[config.mk]
export PLATFORM = ihp-sg13g2
export DESIGN_NAME = midi_transmitter
export DESIGN_NICKNAME = d
export VERILOG_FILES = /design/src/rtl/midi_pkg.sv /design/src/rtl/midi_tx_frame.sv /design/src/rtl/midi_transmitter.sv
export SDC_FILE = /design/constraint.sdc
export NUM_CORES = 1
export LEC_CHECK = 0
export ABC_AREA = 1
export BUFFER_PORTS_ARGS = -buffer_cell sg13g2_buf_1
export CAP_MARGIN = 40
export CORE_UTILIZATION = 57
export CTS_CLUSTER_DIAMETER = 60
export DETAILED_ROUTE_END_ITERATION = 12
export PLACE_DENSITY = 0.89
export SLEW_MARGIN = 5
export SYNTH_ARGS = -nofsm -noshare
export SYNTH_HDL_FRONTEND = slang
export SYNTH_HIERARCHICAL = 1
export SYNTH_SLANG_ARGS = --single-unit
[constraint.sdc]
create_clock -name CLK -period 2.7 [get_ports CLK]
set_clock_uncertainty 0.15 [all_clocks]
set_input_delay 0.27 -clock CLK [delete_from_list [all_inputs] [get_ports CLK]]
set_output_delay 0.27 -clock CLK [all_outputs]
set_load 0.02 [all_outputs]
[src/rtl/midi_pkg.sv]
`default_nettype none
// ============================================================================
// Module   : midi_pkg
// Purpose  : Shared MIDI transmit constants, FSM state type and length decode.
// Revision : 1.0 - initial release
// ============================================================================
package midi_pkg;

    localparam int MIDI_CLKS_PER_BIT = 128;
    localparam int MIDI_FRAME_BITS   = 10;

    typedef enum logic [1:0] {
        IDLE  = 2'd0,
        START = 2'd1,
        DATA  = 2'd2,
        STOP  = 2'd3
    } midi_tx_state_t;

    // Number of bytes (status included) in a message introduced by this status.
    function automatic logic [1:0] midi_msg_len(input logic [7:0] status);
        logic [1:0] len;
        len = 2'd1;
        case (status[7:4])
            4'h8, 4'h9, 4'hA, 4'hB, 4'hE: len = 2'd3;
            4'hC, 4'hD:                   len = 2'd2;
            4'hF: begin
                if (status[3:0] == 4'h2) begin
                    len = 2'd3;
                end else if ((status[3:0] == 4'h1) || (status[3:0] == 4'h3)) begin
                    len = 2'd2;
                end
            end
            default: len = 2'd1;
        endcase
        return len;
    endfunction

endpackage
`default_nettype wire

[src/rtl/midi_tx_frame.sv]
`default_nettype none
// ============================================================================
// Module   : midi_tx_frame
// Purpose  : Bit timer and 10-bit shifter emitting one 8N1 frame, LSB first.
// Revision : 1.0 - initial release
// ============================================================================
module midi_tx_frame
    import midi_pkg::*;
#(
    parameter int CLKS_PER_BIT = MIDI_CLKS_PER_BIT
) (
    input  logic       CLK,
    input  logic       RESET,
    input  logic       load,
    input  logic [7:0] byte_in,
    output logic       tx,
    output logic       bit_done,
    output logic       frame_done
);

    localparam int            TW         = (CLKS_PER_BIT > 1) ? $clog2(CLKS_PER_BIT) : 1;
    localparam logic [TW-1:0] TIMER_LAST = TW'(CLKS_PER_BIT - 1);
    localparam logic [3:0]    BIT_LAST   = 4'(MIDI_FRAME_BITS - 1);

    logic [TW-1:0] timer_q,   timer_d;
    logic [3:0]    bit_idx_q, bit_idx_d;
    logic [9:0]    shift_q,   shift_d;
    logic          active_q,  active_d;

    always_comb begin
        timer_d    = timer_q;
        bit_idx_d  = bit_idx_q;
        shift_d    = shift_q;
        active_d   = active_q;
        bit_done   = active_q && (timer_q == TIMER_LAST);
        frame_done = bit_done && (bit_idx_q == BIT_LAST);

        // A load on the final stop-bit cycle wins, so frames chain with no gap.
        if (load) begin
            timer_d   = '0;
            bit_idx_d = 4'd0;
            shift_d   = {1'b1, byte_in, 1'b0};
            active_d  = 1'b1;
        end else if (bit_done) begin
            timer_d = '0;
            shift_d = {1'b1, shift_q[9:1]};
            if (frame_done) begin
                active_d  = 1'b0;
                bit_idx_d = 4'd0;
            end else begin
                bit_idx_d = bit_idx_q + 4'd1;
            end
        end else if (active_q) begin
            timer_d = timer_q + TW'(1);
        end
    end

    // Idle shifter is all ones, which keeps the line high out of reset.
    always_ff @(posedge CLK or negedge RESET) begin
        if (!RESET) begin
            timer_q   <= '0;
            bit_idx_q <= 4'd0;
            shift_q   <= '1;
            active_q  <= 1'b0;
        end else begin
            timer_q   <= timer_d;
            bit_idx_q <= bit_idx_d;
            shift_q   <= shift_d;
            active_q  <= active_d;
        end
    end

    assign tx = shift_q[0];

endmodule
`default_nettype wire

[src/rtl/midi_transmitter.sv]
`default_nettype none
// ============================================================================
// Module   : midi_transmitter
// Purpose  : Accepts one MIDI message per handshake and sends 1-3 8N1 frames.
//            Define MIDI_RUNNING_STATUS_EN to omit repeated channel status.
// Revision : 1.0 - initial release
// ============================================================================
module midi_transmitter
    import midi_pkg::*;
#(
    parameter int CLKS_PER_BIT = MIDI_CLKS_PER_BIT
) (
    input  logic       CLK,
    input  logic       RESET,
    input  logic       MSG_VALID,
    output logic       MSG_READY,
    input  logic [7:0] STATUS,
    input  logic [7:0] DATA1,
    input  logic [7:0] DATA2,
    output logic       TX,
    output logic       BUSY,
    output logic       MSG_ERR
);

    midi_tx_state_t state_q, state_d;
    logic [2:0]     bit_cnt_q,    bit_cnt_d;
    logic [1:0]     bytes_left_q, bytes_left_d;
    logic [7:0]     next1_q,      next1_d;
    logic [7:0]     next2_q,      next2_d;
    logic           ready_en_q,   ready_en_d;
    logic           err_q,        err_d;

    logic           accept;
    logic           load;
    logic [7:0]     load_byte;
    logic [1:0]     msg_len;
    logic           skip_status;
    logic           bit_done;
    logic           frame_done;

`ifdef MIDI_RUNNING_STATUS_EN
    logic [7:0]     run_status_q, run_status_d;
`endif

    assign MSG_READY = ready_en_q && (state_q == IDLE);
    assign BUSY      = (state_q != IDLE);
    assign MSG_ERR   = err_q;

    always_comb begin
        state_d      = state_q;
        bit_cnt_d    = bit_cnt_q;
        bytes_left_d = bytes_left_q;
        next1_d      = next1_q;
        next2_d      = next2_q;
        ready_en_d   = 1'b1;
        err_d        = 1'b0;
        load         = 1'b0;
        load_byte    = STATUS;
        accept       = MSG_VALID && MSG_READY;
        msg_len      = midi_msg_len(STATUS);
        skip_status  = 1'b0;
`ifdef MIDI_RUNNING_STATUS_EN
        run_status_d = run_status_q;
        // Stored status only ever holds a channel status or 00.
        if (STATUS[7:4] != 4'hF) begin
            skip_status = (STATUS == run_status_q);
        end
`endif

        case (state_q)
            IDLE: begin
                if (accept) begin
                    if (!STATUS[7]) begin
                        err_d = 1'b1;
                    end else begin
                        load      = 1'b1;
                        state_d   = START;
                        bit_cnt_d = 3'd0;
                        next2_d   = DATA2 & 8'h7F;
                        if (skip_status) begin
                            load_byte    = DATA1 & 8'h7F;
                            next1_d      = DATA2 & 8'h7F;
                            bytes_left_d = msg_len - 2'd2;
                        end else begin
                            load_byte    = STATUS;
                            next1_d      = DATA1 & 8'h7F;
                            bytes_left_d = msg_len - 2'd1;
                        end
`ifdef MIDI_RUNNING_STATUS_EN
                        if (STATUS[7:4] != 4'hF) begin
                            run_status_d = STATUS;
                        end else if (!STATUS[3]) begin
                            run_status_d = 8'h00;
                        end
`endif
                    end
                end
            end
            START: begin
                if (bit_done) begin
                    state_d   = DATA;
                    bit_cnt_d = 3'd0;
                end
            end
            DATA: begin
                if (bit_done) begin
                    if (bit_cnt_q == 3'd7) begin
                        state_d   = STOP;
                        bit_cnt_d = 3'd0;
                    end else begin
                        bit_cnt_d = bit_cnt_q + 3'd1;
                    end
                end
            end
            STOP: begin
                if (frame_done) begin
                    if (bytes_left_q != 2'd0) begin
                        load         = 1'b1;
                        load_byte    = next1_q;
                        next1_d      = next2_q;
                        bytes_left_d = bytes_left_q - 2'd1;
                        state_d      = START;
                    end else begin
                        state_d = IDLE;
                    end
                end
            end
            default: state_d = IDLE;
        endcase
    end

    always_ff @(posedge CLK or negedge RESET) begin
        if (!RESET) begin
            state_q      <= IDLE;
            bit_cnt_q    <= 3'd0;
            bytes_left_q <= 2'd0;
            next1_q      <= 8'h00;
            next2_q      <= 8'h00;
            ready_en_q   <= 1'b0;
            err_q        <= 1'b0;
        end else begin
            state_q      <= state_d;
            bit_cnt_q    <= bit_cnt_d;
            bytes_left_q <= bytes_left_d;
            next1_q      <= next1_d;
            next2_q      <= next2_d;
            ready_en_q   <= ready_en_d;
            err_q        <= err_d;
        end
    end

`ifdef MIDI_RUNNING_STATUS_EN
    always_ff @(posedge CLK or negedge RESET) begin
        if (!RESET) begin
            run_status_q <= 8'h00;
        end else begin
            run_status_q <= run_status_d;
        end
    end
`endif

    midi_tx_frame #(
        .CLKS_PER_BIT(CLKS_PER_BIT)
    ) u_frame (
        .CLK       (CLK),
        .RESET     (RESET),
        .load      (load),
        .byte_in   (load_byte),
        .tx        (TX),
        .bit_done  (bit_done),
        .frame_done(frame_done)
    );

endmodule
`default_nettype wire

Word-level counts from Yosys, hierarchy flattened

Cells that the tools add are included.

Add/subtract/negate cells: 5
Equality and inequality tests: 24
Muxes and demuxes: 49
Reduce and logical (&&, ||, !) cells: 20

Operators by type and width:

| cell                  | number |
|---|---|
| $mux W8               | 7 |
| $eq A4 B4 Y1 const B  | 9 |
| $mux W2               | 12 |
| $mux W7               | 3 |
| $mux W10              | 2 |
| $pmux W8 S2           | 1 |
| $mux W3               | 5 |
| $ne A2 B2 Y1 const B  | 7 |
| $mux W4               | 3 |
| $mux W1               | 11 |
| $reduce_and A5 Y1     | 2 |
| $reduce_bool A2 Y1    | 5 |
| $pmux W3 S3           | 1 |
| $eq A4 B2 Y1 const B  | 2 |
| $pmux W2 S4           | 1 |
| $add A7 B1 Y7 const B | 1 |
| $eq A7 B7 Y1 const B  | 1 |
| $pmux W2 S3           | 1 |
| $reduce_and A6 Y1     | 1 |
| $reduce_bool A3 Y1    | 2 |
| $reduce_or A5 Y1      | 1 |
| $add A4 B1 Y4 const B | 1 |
| $eq A2 B2 Y1 const B  | 2 |
| $eq A4 B1 Y1 const B  | 1 |
| other kinds (12)      | 16 |

Register bits: 46
Bits of input ports: 27
Output and inout bits: 4
Word-level logic and storage cells: 109

Longest topological paths before layout

Gate-level depths: netlist of run 1.

Depth after elaboration: 9
Depth in mapped cells: 17
Mapped depth without buffers: 15

Modules after synthesis

The synthesis of run 1 kept the hierarchy.

By module, submodules not included:

| module           | times used | cells each | area each (µm²) | sequential area each (µm²) |
|---|---|---|---|---|
| midi_transmitter | 1          | 161        | 2,322.4         | 1,126.7 |
| midi_tx_frame    | 1          | 112        | 1,792.6         | 1,028.8 |

Worst setup path after synthesis of run 1

Ideal clock, no wire load.

Path type: register to register
Start: reg u_frame.active_q
End: reg u_frame.shift_q[1]
Setup time: 0.122 ns
Arrival time: 1.637 ns
Required time: 2.428 ns
Path slack: 0.791 ns
Stages on the path, launching flop included: 18
Buffers on the path: 2
Clock period less this slack: 1.909 ns
Cells stage by stage: dfrbpq_1 > nand2_2 > nor3_2 > nand2_1 > nor2b_1 > nand2_1 > nor2_1 > inv_1 > nand2_1 > o21ai_1 > a21oi_2 > nand2_2 > inv_1 > buf_1 > buf_1 > nand2_1 > o21ai_1 > o21ai_1

Longest elaborated chain between the ends: 5
Elaborated cells between the ends (all ways): 8
Those cells by class: 5 x mux; 3 x reduce/logical

RTL lines:

| what                                                  | line                    | RTL |
|---|---|---|
| from (decl)                                           | midi_tx_frame.sv:28     | `logic active_q, active_d;` |
| from (signal assigned)                                | midi_tx_frame.sv:69     | `active_q <= active_d;` |
| $logic_and A1 B1 Y1 *                                 | midi_tx_frame.sv:35     | `bit_done = active_q && (timer_q == TIMER_LAST);` |
| $logic_and A1 B1 Y1 *                                 | midi_tx_frame.sv:36     | `frame_done = bit_done && (bit_idx_q == BIT_LAST);` |
| via frame_done                                        | midi_transmitter.sv:39  | `logic frame_done;` |
| $mux W1 *                                             | midi_transmitter.sv:116 | `if (frame_done) begin` |
| $pmux W1 S2 *                                         | midi_transmitter.sv:70  | `case (state_q)` |
| via load                                              | midi_transmitter.sv:34  | `logic load;` |
| $mux W10 / $reduce_bool A2 Y1 (equally long branches) | --                      |  |
| to (signal assigned)                                  | midi_tx_frame.sv:68     | `shift_q <= shift_d;` |
| to (decl)                                             | midi_tx_frame.sv:27     | `logic [9:0] shift_q, shift_d;` |

The timed path passes the listed nets; every way through them passes the cells marked *.
A chain may end at the register's enable or synchronous reset.

Worst setup path in the final report of run 1

Start: reg u_frame.active_q
End: reg u_frame.shift_q[0]

The elaborated chain is that of the path after synthesis.

==> results of run 1 <==
cell usage after synthesis, drive strengths merged (3+ instances only):
cell     n  area, µm²
o21ai   32        290
nand4    3       32.7
nor2    27        200
mux2    11        200
nor3     9       96.2
dfrbpq  44       2160
buf      7       67.1
nand2   72        533
nor2b    4       39.9
nand2b   4       36.3
nand3   16        145
inv     29        158
a21oi    9       87.1
final timing paths:
path | endpoint | slack [ns] | cells past startpoint
worst max register to register | u_frame/shift_q[0] | 0.53 | 16
min in group asynchronous | u_frame/timer_q[0] | 0.20 | 1
worst min-delay path | next2_q[4] | 0.06 | 3
worst max-delay path | u_frame/shift_q[0] | 0.53 | 16
worst min register to register | u_frame/shift_q[5] | 0.14 | 2
max in group asynchronous | u_frame/shift_q[8] | 1.56 | 4
area by class of cell:
type	count	area [µm²]	share of cell area, %
timing repair buffer	46	334	7.36
multi-input combinational	192	1730	38.1
clock buffer	9	131	2.88
tie	1	7.26	0.160
inverter	29	158	3.48
sequential	44	2160	47.5
clock inverter	4	21.8	0.480
logic make-up after synthesis:
kind of cell    Yosys count  synth area share [%]
simple gates            137                  26.9
flops                    44                  52.4
compound gates           42                  9.48
buf+inv                  36                  5.47
mux                      11                  4.85
xor+xnor                  2                 0.705
other cells               1                 0.176
metrics by stage:
stage / utilization, % / hold WS (ns) / std cells
after floorplan: - / 0.116 / 273
after global placement: 62.4 / 0.129 / 312
after detailed placement: 62.4 / 0.130 / 312
after CTS: 64.5 / 0.0426 / 325
after global routing: 64.5 / 0.0368 / 325
final: 64.5 / 0.0593 / 325
state kept, by name (all words and copies together), names as in the netlist:
register           count
u_frame/bit_idx_q      4
state_q                2
bytes_left_q           2
u_frame/shift_q        9
bit_cnt_q              3
u_frame/timer_q        7
next1_q                7
next2_q                7
ready_en_q             1
u_frame/active_q       1
MSG_ERR                1
metal layers:
| metal | share of wire [%] | global-route usage [%] | wire length (µm) | up-vias |
|---|---|---|---|---|
| Metal5 | 0 | 0 | 0 | - |
| Metal4 | 4.3 | 0.0998 | 285 | 0 |
| Metal3 | 39 | 9.79 | 2530 | 44 |
| Metal2 | 57 | 19.4 | 3750 | 799 |
| Metal1 | - | - | - | 1014 |
power by group:
group          internal (mW)  switching, mW  total [mW]
sequential             0.857       0.000152       0.858
clock                  0.127          0.142       0.269
combinational        0.00994         0.0167      0.0266
total                  0.994          0.159        1.15
tightest hold or removal path, cell delays in order:
cell	delay, ns
buf_1	0.05
nor2_1	0.06
a21oi_1	0.03
==> metrics.txt, run 1 <==
Placed Area 4380 µm²; Worst-Skew Late Latency 0.23 ns; clk slew on worst S/H paths 0.04 ns; CORE AREA 7030 µm²; Setup WS pre-CTS 0.543 ns; final worst-path setup slack 0.527 ns; Netlist cell types 25; first-pass GRT wire length 10800 µm; final hold vios 0; maximum VDD drop 1.65 mV; IO buf count 28; commonest non-fill, non-tap cell in the layout nand2_1; CTS tree done; Worst path max stage delay 0.22 ns; Worst Path Buf+Inv 4; Layout area overhead 10.2%; Mapped Cells 273; CP max-delay cell dfrbpq_1; CP startpoint u_frame/active_q; GP Congestion 0.487; post-layout minimum cycle time 2.17 ns; post-CTS sizing 0; DRT Wirelength 6570 µm; Critical Path, Cell by Cell nand2_2 -> nor3_2 -> nand2_1 -> nor2b_1 -> nand2_1 -> nor2_1 -> inv_1 -> nand2_1 -> o21ai_1 -> a21oi_2 -> nand2_2 -> inv_1 -> buf_1 -> inv_1 -> nand2_1 -> o21ai_1; HP Class in2reg; wire per inst 20.2 µm; total number of H-tree levels 3; row cnt 22; CP startpoint kind register; crit end category register; Worst-Margin Slew 0.546 ns; Total GRT Usage 7.01%; Clock Path Buffers 2; Fill cells 358; initial core utilization 58.6%; Post-synth top flop dfrbpq_1; share of cells above drive strength 1 5.23%; Setup TNS 0 ns; initial DRC count 140; max-fanout violation count 0; via count 1857; Layout Nets 350; crit-path max FO 8; post-route ant nets 0; commonest non-fill, non-tap cells in the layout nand2_1, buf_1, dfrbpq_1; Post-Syn Area 4120 µm²; Hold Crit Start DATA2[4]; syn nets 300; Max-Cap Viols 0; Max Slew Vio Count 0; Achievable Freq 460 MHz; clock root buffer buf_4; I/O Pins 31; die height 120 µm; DRC Markers 0; Ys Warns 4; Leakage 175 nW; ant diodes 0; Post-CTS Setup Inserts 0; RSZ-0062 raised after global routing no; final worst path period share 80.5%; num tapcells 0; crit path kind reg2reg; Die ar. 14400 µm²; largest net degree at the start of global routing 9; final cell area excluding filler cells 4530 µm²; Hold Buf Count CTS 0; final setup fails 0; DP HPWL 5270 µm; vias in the first global route 1871; Final Total Pwr 1.15 mW; Avg Inst Size Synth 15.1 µm²; worst r2r src u_frame/active_q; Cell Pwr Density 254 nW/µm²; CTS Sinks 44; #FFs+latches synth 44; total grt overflow 0; Die Wd 120 µm; Slew headroom 78.2%; most frequent CP cell nand2_1; CP required 2.66 ns; outcome finished clean; post-synthesis sequential area ratio 52.4%; antenna violations before repair 0; total CTS buffers 9; critical path arrival 2.13 ns; Top Family by Delay on Critical Path simple AND/OR/NAND/NOR gates; DR pass1 iterations 4; Via density 5.71
(Power assumes the default switching activity.)
==> run 2: changes to the inputs <==
--- a/config.mk
+++ b/config.mk
@@ -5,13 +5,13 @@
 export SDC_FILE = /design/constraint.sdc
 export NUM_CORES = 1
 export LEC_CHECK = 0
-export ABC_AREA = 1
+export ABC_AREA = 0
 export BUFFER_PORTS_ARGS = -buffer_cell sg13g2_buf_1
 export CAP_MARGIN = 40
-export CORE_UTILIZATION = 57
+export CORE_UTILIZATION = 52
 export CTS_CLUSTER_DIAMETER = 60
 export DETAILED_ROUTE_END_ITERATION = 12
-export PLACE_DENSITY = 0.89
+export PLACE_DENSITY = 0.86
 export SLEW_MARGIN = 5
 export SYNTH_ARGS = -nofsm -noshare
 export SYNTH_HDL_FRONTEND = slang
==> constraint.sdc (replaced) <==
create_clock -name CLK -period 1.9 [get_ports CLK]
set_clock_uncertainty 0.15 [all_clocks]
set_input_delay 0.19 -clock CLK [delete_from_list [all_inputs] [get_ports CLK]]
set_output_delay 0.19 -clock CLK [all_outputs]
set_load 0.02 [all_outputs]
==> run 2 against run 1 <==
Hold slack worse by 0.039 ns. Critical path type unchanged. Global-route usage is 1.0 points lower. Critical endpoint is now u_frame/shift_q[4]. Maximum frequency is 30% higher. Sequential share of layout area is 1.5 points lower.
==> metrics.txt, run 2 <==
crit path kind reg2reg; Clock Path Buffers 2 (unchanged); row cnt 23 (+4.5%); Hold Crit Start DATA2[1]; Max Slew Vio Count 0 (unchanged); Post-synth top flop dfrbpq_1; Layout Nets 308 (-12%); maximum VDD drop 5.00 mV (+200%); ant diodes 0 (unchanged); wire per inst 22.1 µm (+9.4%); Placed Area 4400 µm² (+0.41%); Synth area leader dfrbpq_1; clk slew on worst S/H paths 0.05 ns (about the same); clock root buffer buf_4; count leader, synth dfrbpq_1; Ys Warns 4 (unchanged); share of cells above drive strength 1 6.71% (+1.5 points); largest net degree at the start of global routing 9 (unchanged); commonest non-fill, non-tap cells in the layout buf_1, dfrbpq_1, mux2_1; Leakage 215 nW (+23%); Post-Syn Area 4140 µm² (+0.57%); DR pass1 iterations 4 (unchanged); RSZ-0062 raised after global routing no; CP startpoint kind register; initial DRC count 77 (-45%); final setup fails 0 (unchanged); IO buf count 28 (unchanged); CP required 1.86 ns (-0.80 ns); post-synth top area share 52.1% (-0.30 points); total CTS buffers 9 (unchanged); post-synthesis sequential area ratio 52.1% (-0.30 points); num tapcells 0 (unchanged); initial core utilization 53.6% (-5.0 points); Die ar. 15400 µm² (+7.2%); vias in the first global route 1732 (-7.4%); Total GRT Usage 5.97% (-1.0 points); final worst path period share 88.3% (+7.8 points); Critical Path, Cell by Cell and4_1 -> nand3_1 -> nor3_1 -> nand2_2 -> nand2_2 -> o21ai_1 -> inv_1 -> inv_1 -> buf_2 -> nor2_1 -> a21o_1; Worst-Margin Slew 0.224 ns (-0.322 ns); CORE AREA 7720 µm² (+9.9%); end of the worst register-to-register path u_frame/shift_q[4]; Avg Inst Size Synth 19.0 µm² (+26%); Worst path max stage delay 0.24 ns (+0.02 ns); Cell Pwr Density 358 nW/µm² (+41%); Worst R2R Path Depth 11 (-5); DP HPWL 4770 µm (-9.3%); hold depth 2 (-1); Layout area overhead 13.2%; first-pass GRT wire length 10500 µm (-3.4%); critical path arrival 1.63 ns (-0.50 ns); GP Congestion 0.492 (+1.0%); DRC Markers 0 (unchanged); #FFs+latches synth 44 (unchanged); Die Wd 124 µm (+3.5%); final cell area excluding filler cells 4690 µm² (+3.4%); Setup TNS 0 ns (unchanged); Achievable Freq 596 MHz (+30%); CTS tree done; max-fanout violation count 0 (unchanged); crit-path max FO 8 (unchanged); crit end category register; commonest non-fill, non-tap cell in the layout buf_1; post-route ant nets 0 (unchanged); Slew headroom 91.1% (+13 points); I/O Pins 31 (unchanged); total grt overflow 0 (unchanged); synth cell count leaders dfrbpq_1, mux2_1, nor2_1; DRT Wirelength 6250 µm (-4.8%); CTS Sinks 44 (unchanged); antenna violations before repair 0 (unchanged); Max-Cap Viols 0 (unchanged); total number of H-tree levels 3 (unchanged); Netlist cell types 30 (+20%); max reg flops 9 (unchanged); HP Class in2reg; outcome finished clean; via count 1660 (-11%); syn nets 245 (-18%); flop-to-flop setup slack 0.22 ns (-0.30 ns); Most flops, register u_frame/shift_q; Via density 5.87 (+2.7%); post-layout minimum cycle time 1.68 ns (-0.496 ns); top cells by area, synth dfrbpq_1, mux2_1, nor2_1; worst r2r src u_frame/timer_q[0]; Mapped Cells 218 (-20%); die height 124 µm (+3.5%); CP max-delay cell dfrbpq_1; Worst-Skew Late Latency 0.22 ns (about the same); final hold vios 0 (unchanged); hold endpoint next2_q[1]
==> run 2: per-layer routing <==
metal,wire length (µm),global-route usage [%],vias up
Metal5,0,0,-
Metal4,132,0,0
Metal3,2500,8.42,19
Metal2,3620,16.5,723
Metal1,-,-,918
==> run 2: what timing repair did <==
action / in CTS / in global routing
resized for setup: 0 / 1
setup buffers: 0 / 0
hold buffers: 7 / 1
endpoints found under the hold margin: 6 / 1
setup endpoints to repair: 0 / 1
==> run 2: worst max path at each step <==
stage	cells past startpoint	to	from
detailed placement	11	u_frame/shift_q[4]	u_frame/timer_q[2]
finish	11	u_frame/shift_q[4]	u_frame/timer_q[0]
global placement	11	u_frame/shift_q[1]	u_frame/timer_q[1]
floorplan	12	u_frame/shift_q[1]	u_frame/active_q
CTS	11	u_frame/shift_q[4]	u_frame/timer_q[1]
global route	11	u_frame/shift_q[2]	u_frame/timer_q[1]
==> run 2: logic make-up after synthesis <==
family	share of synthesized area, %
xor+xnor	3.16
simple gates	16.3
buf+inv	3.95
mux	15.8
other cells	0.175
compound gates	8.50
flops	52.1
==> run 2: where the power goes <==
| group | total (mW) | switching (mW) | internal, mW |
|---|---|---|---|
| Sequential | 1.24 | 0.00339 | 1.23 |
| Clock | 0.382 | 0.202 | 0.180 |
| Combinational | 0.0617 | 0.0279 | 0.0338 |
| Total | 1.68 | 0.233 | 1.45 |
==> run 2: through the flow <==
stage	worst slack, ns	power [mW]	std cells	hold slack [ns]	util [%]
detailed placement	0.221	1.30	262	0.142	57.0
CTS	0.195	1.69	282	0.00169	60.4
finish	0.223	1.68	283	0.0203	60.7
floorplan	0.0508	1.27	218	0.0959	-
global route	0.0390	1.74	283	0.00697	60.7
global placement	0.280	1.30	262	0.132	57.0
==> run 2: layout make-up <==
cell class / instances / area, µm²
clock inverters: 4 / 21.8
repair buffers: 60 / 512
inverters: 8 / 43.5
tie cells: 1 / 7.26
flip-flops and latches: 44 / 2160
fillers: 396 / 3030
clock buffers: 9 / 131
multi-input cells: 157 / 1820
==> run 2: critical path: cells and delay by family (launching register included) <==
family                 cells  cell delay (ns)
AND/OR/NAND/NOR            6             0.73
AO/OA/AOI/OAI              2             0.15
flip-flops                 1             0.24
buffers and inverters      3             0.30
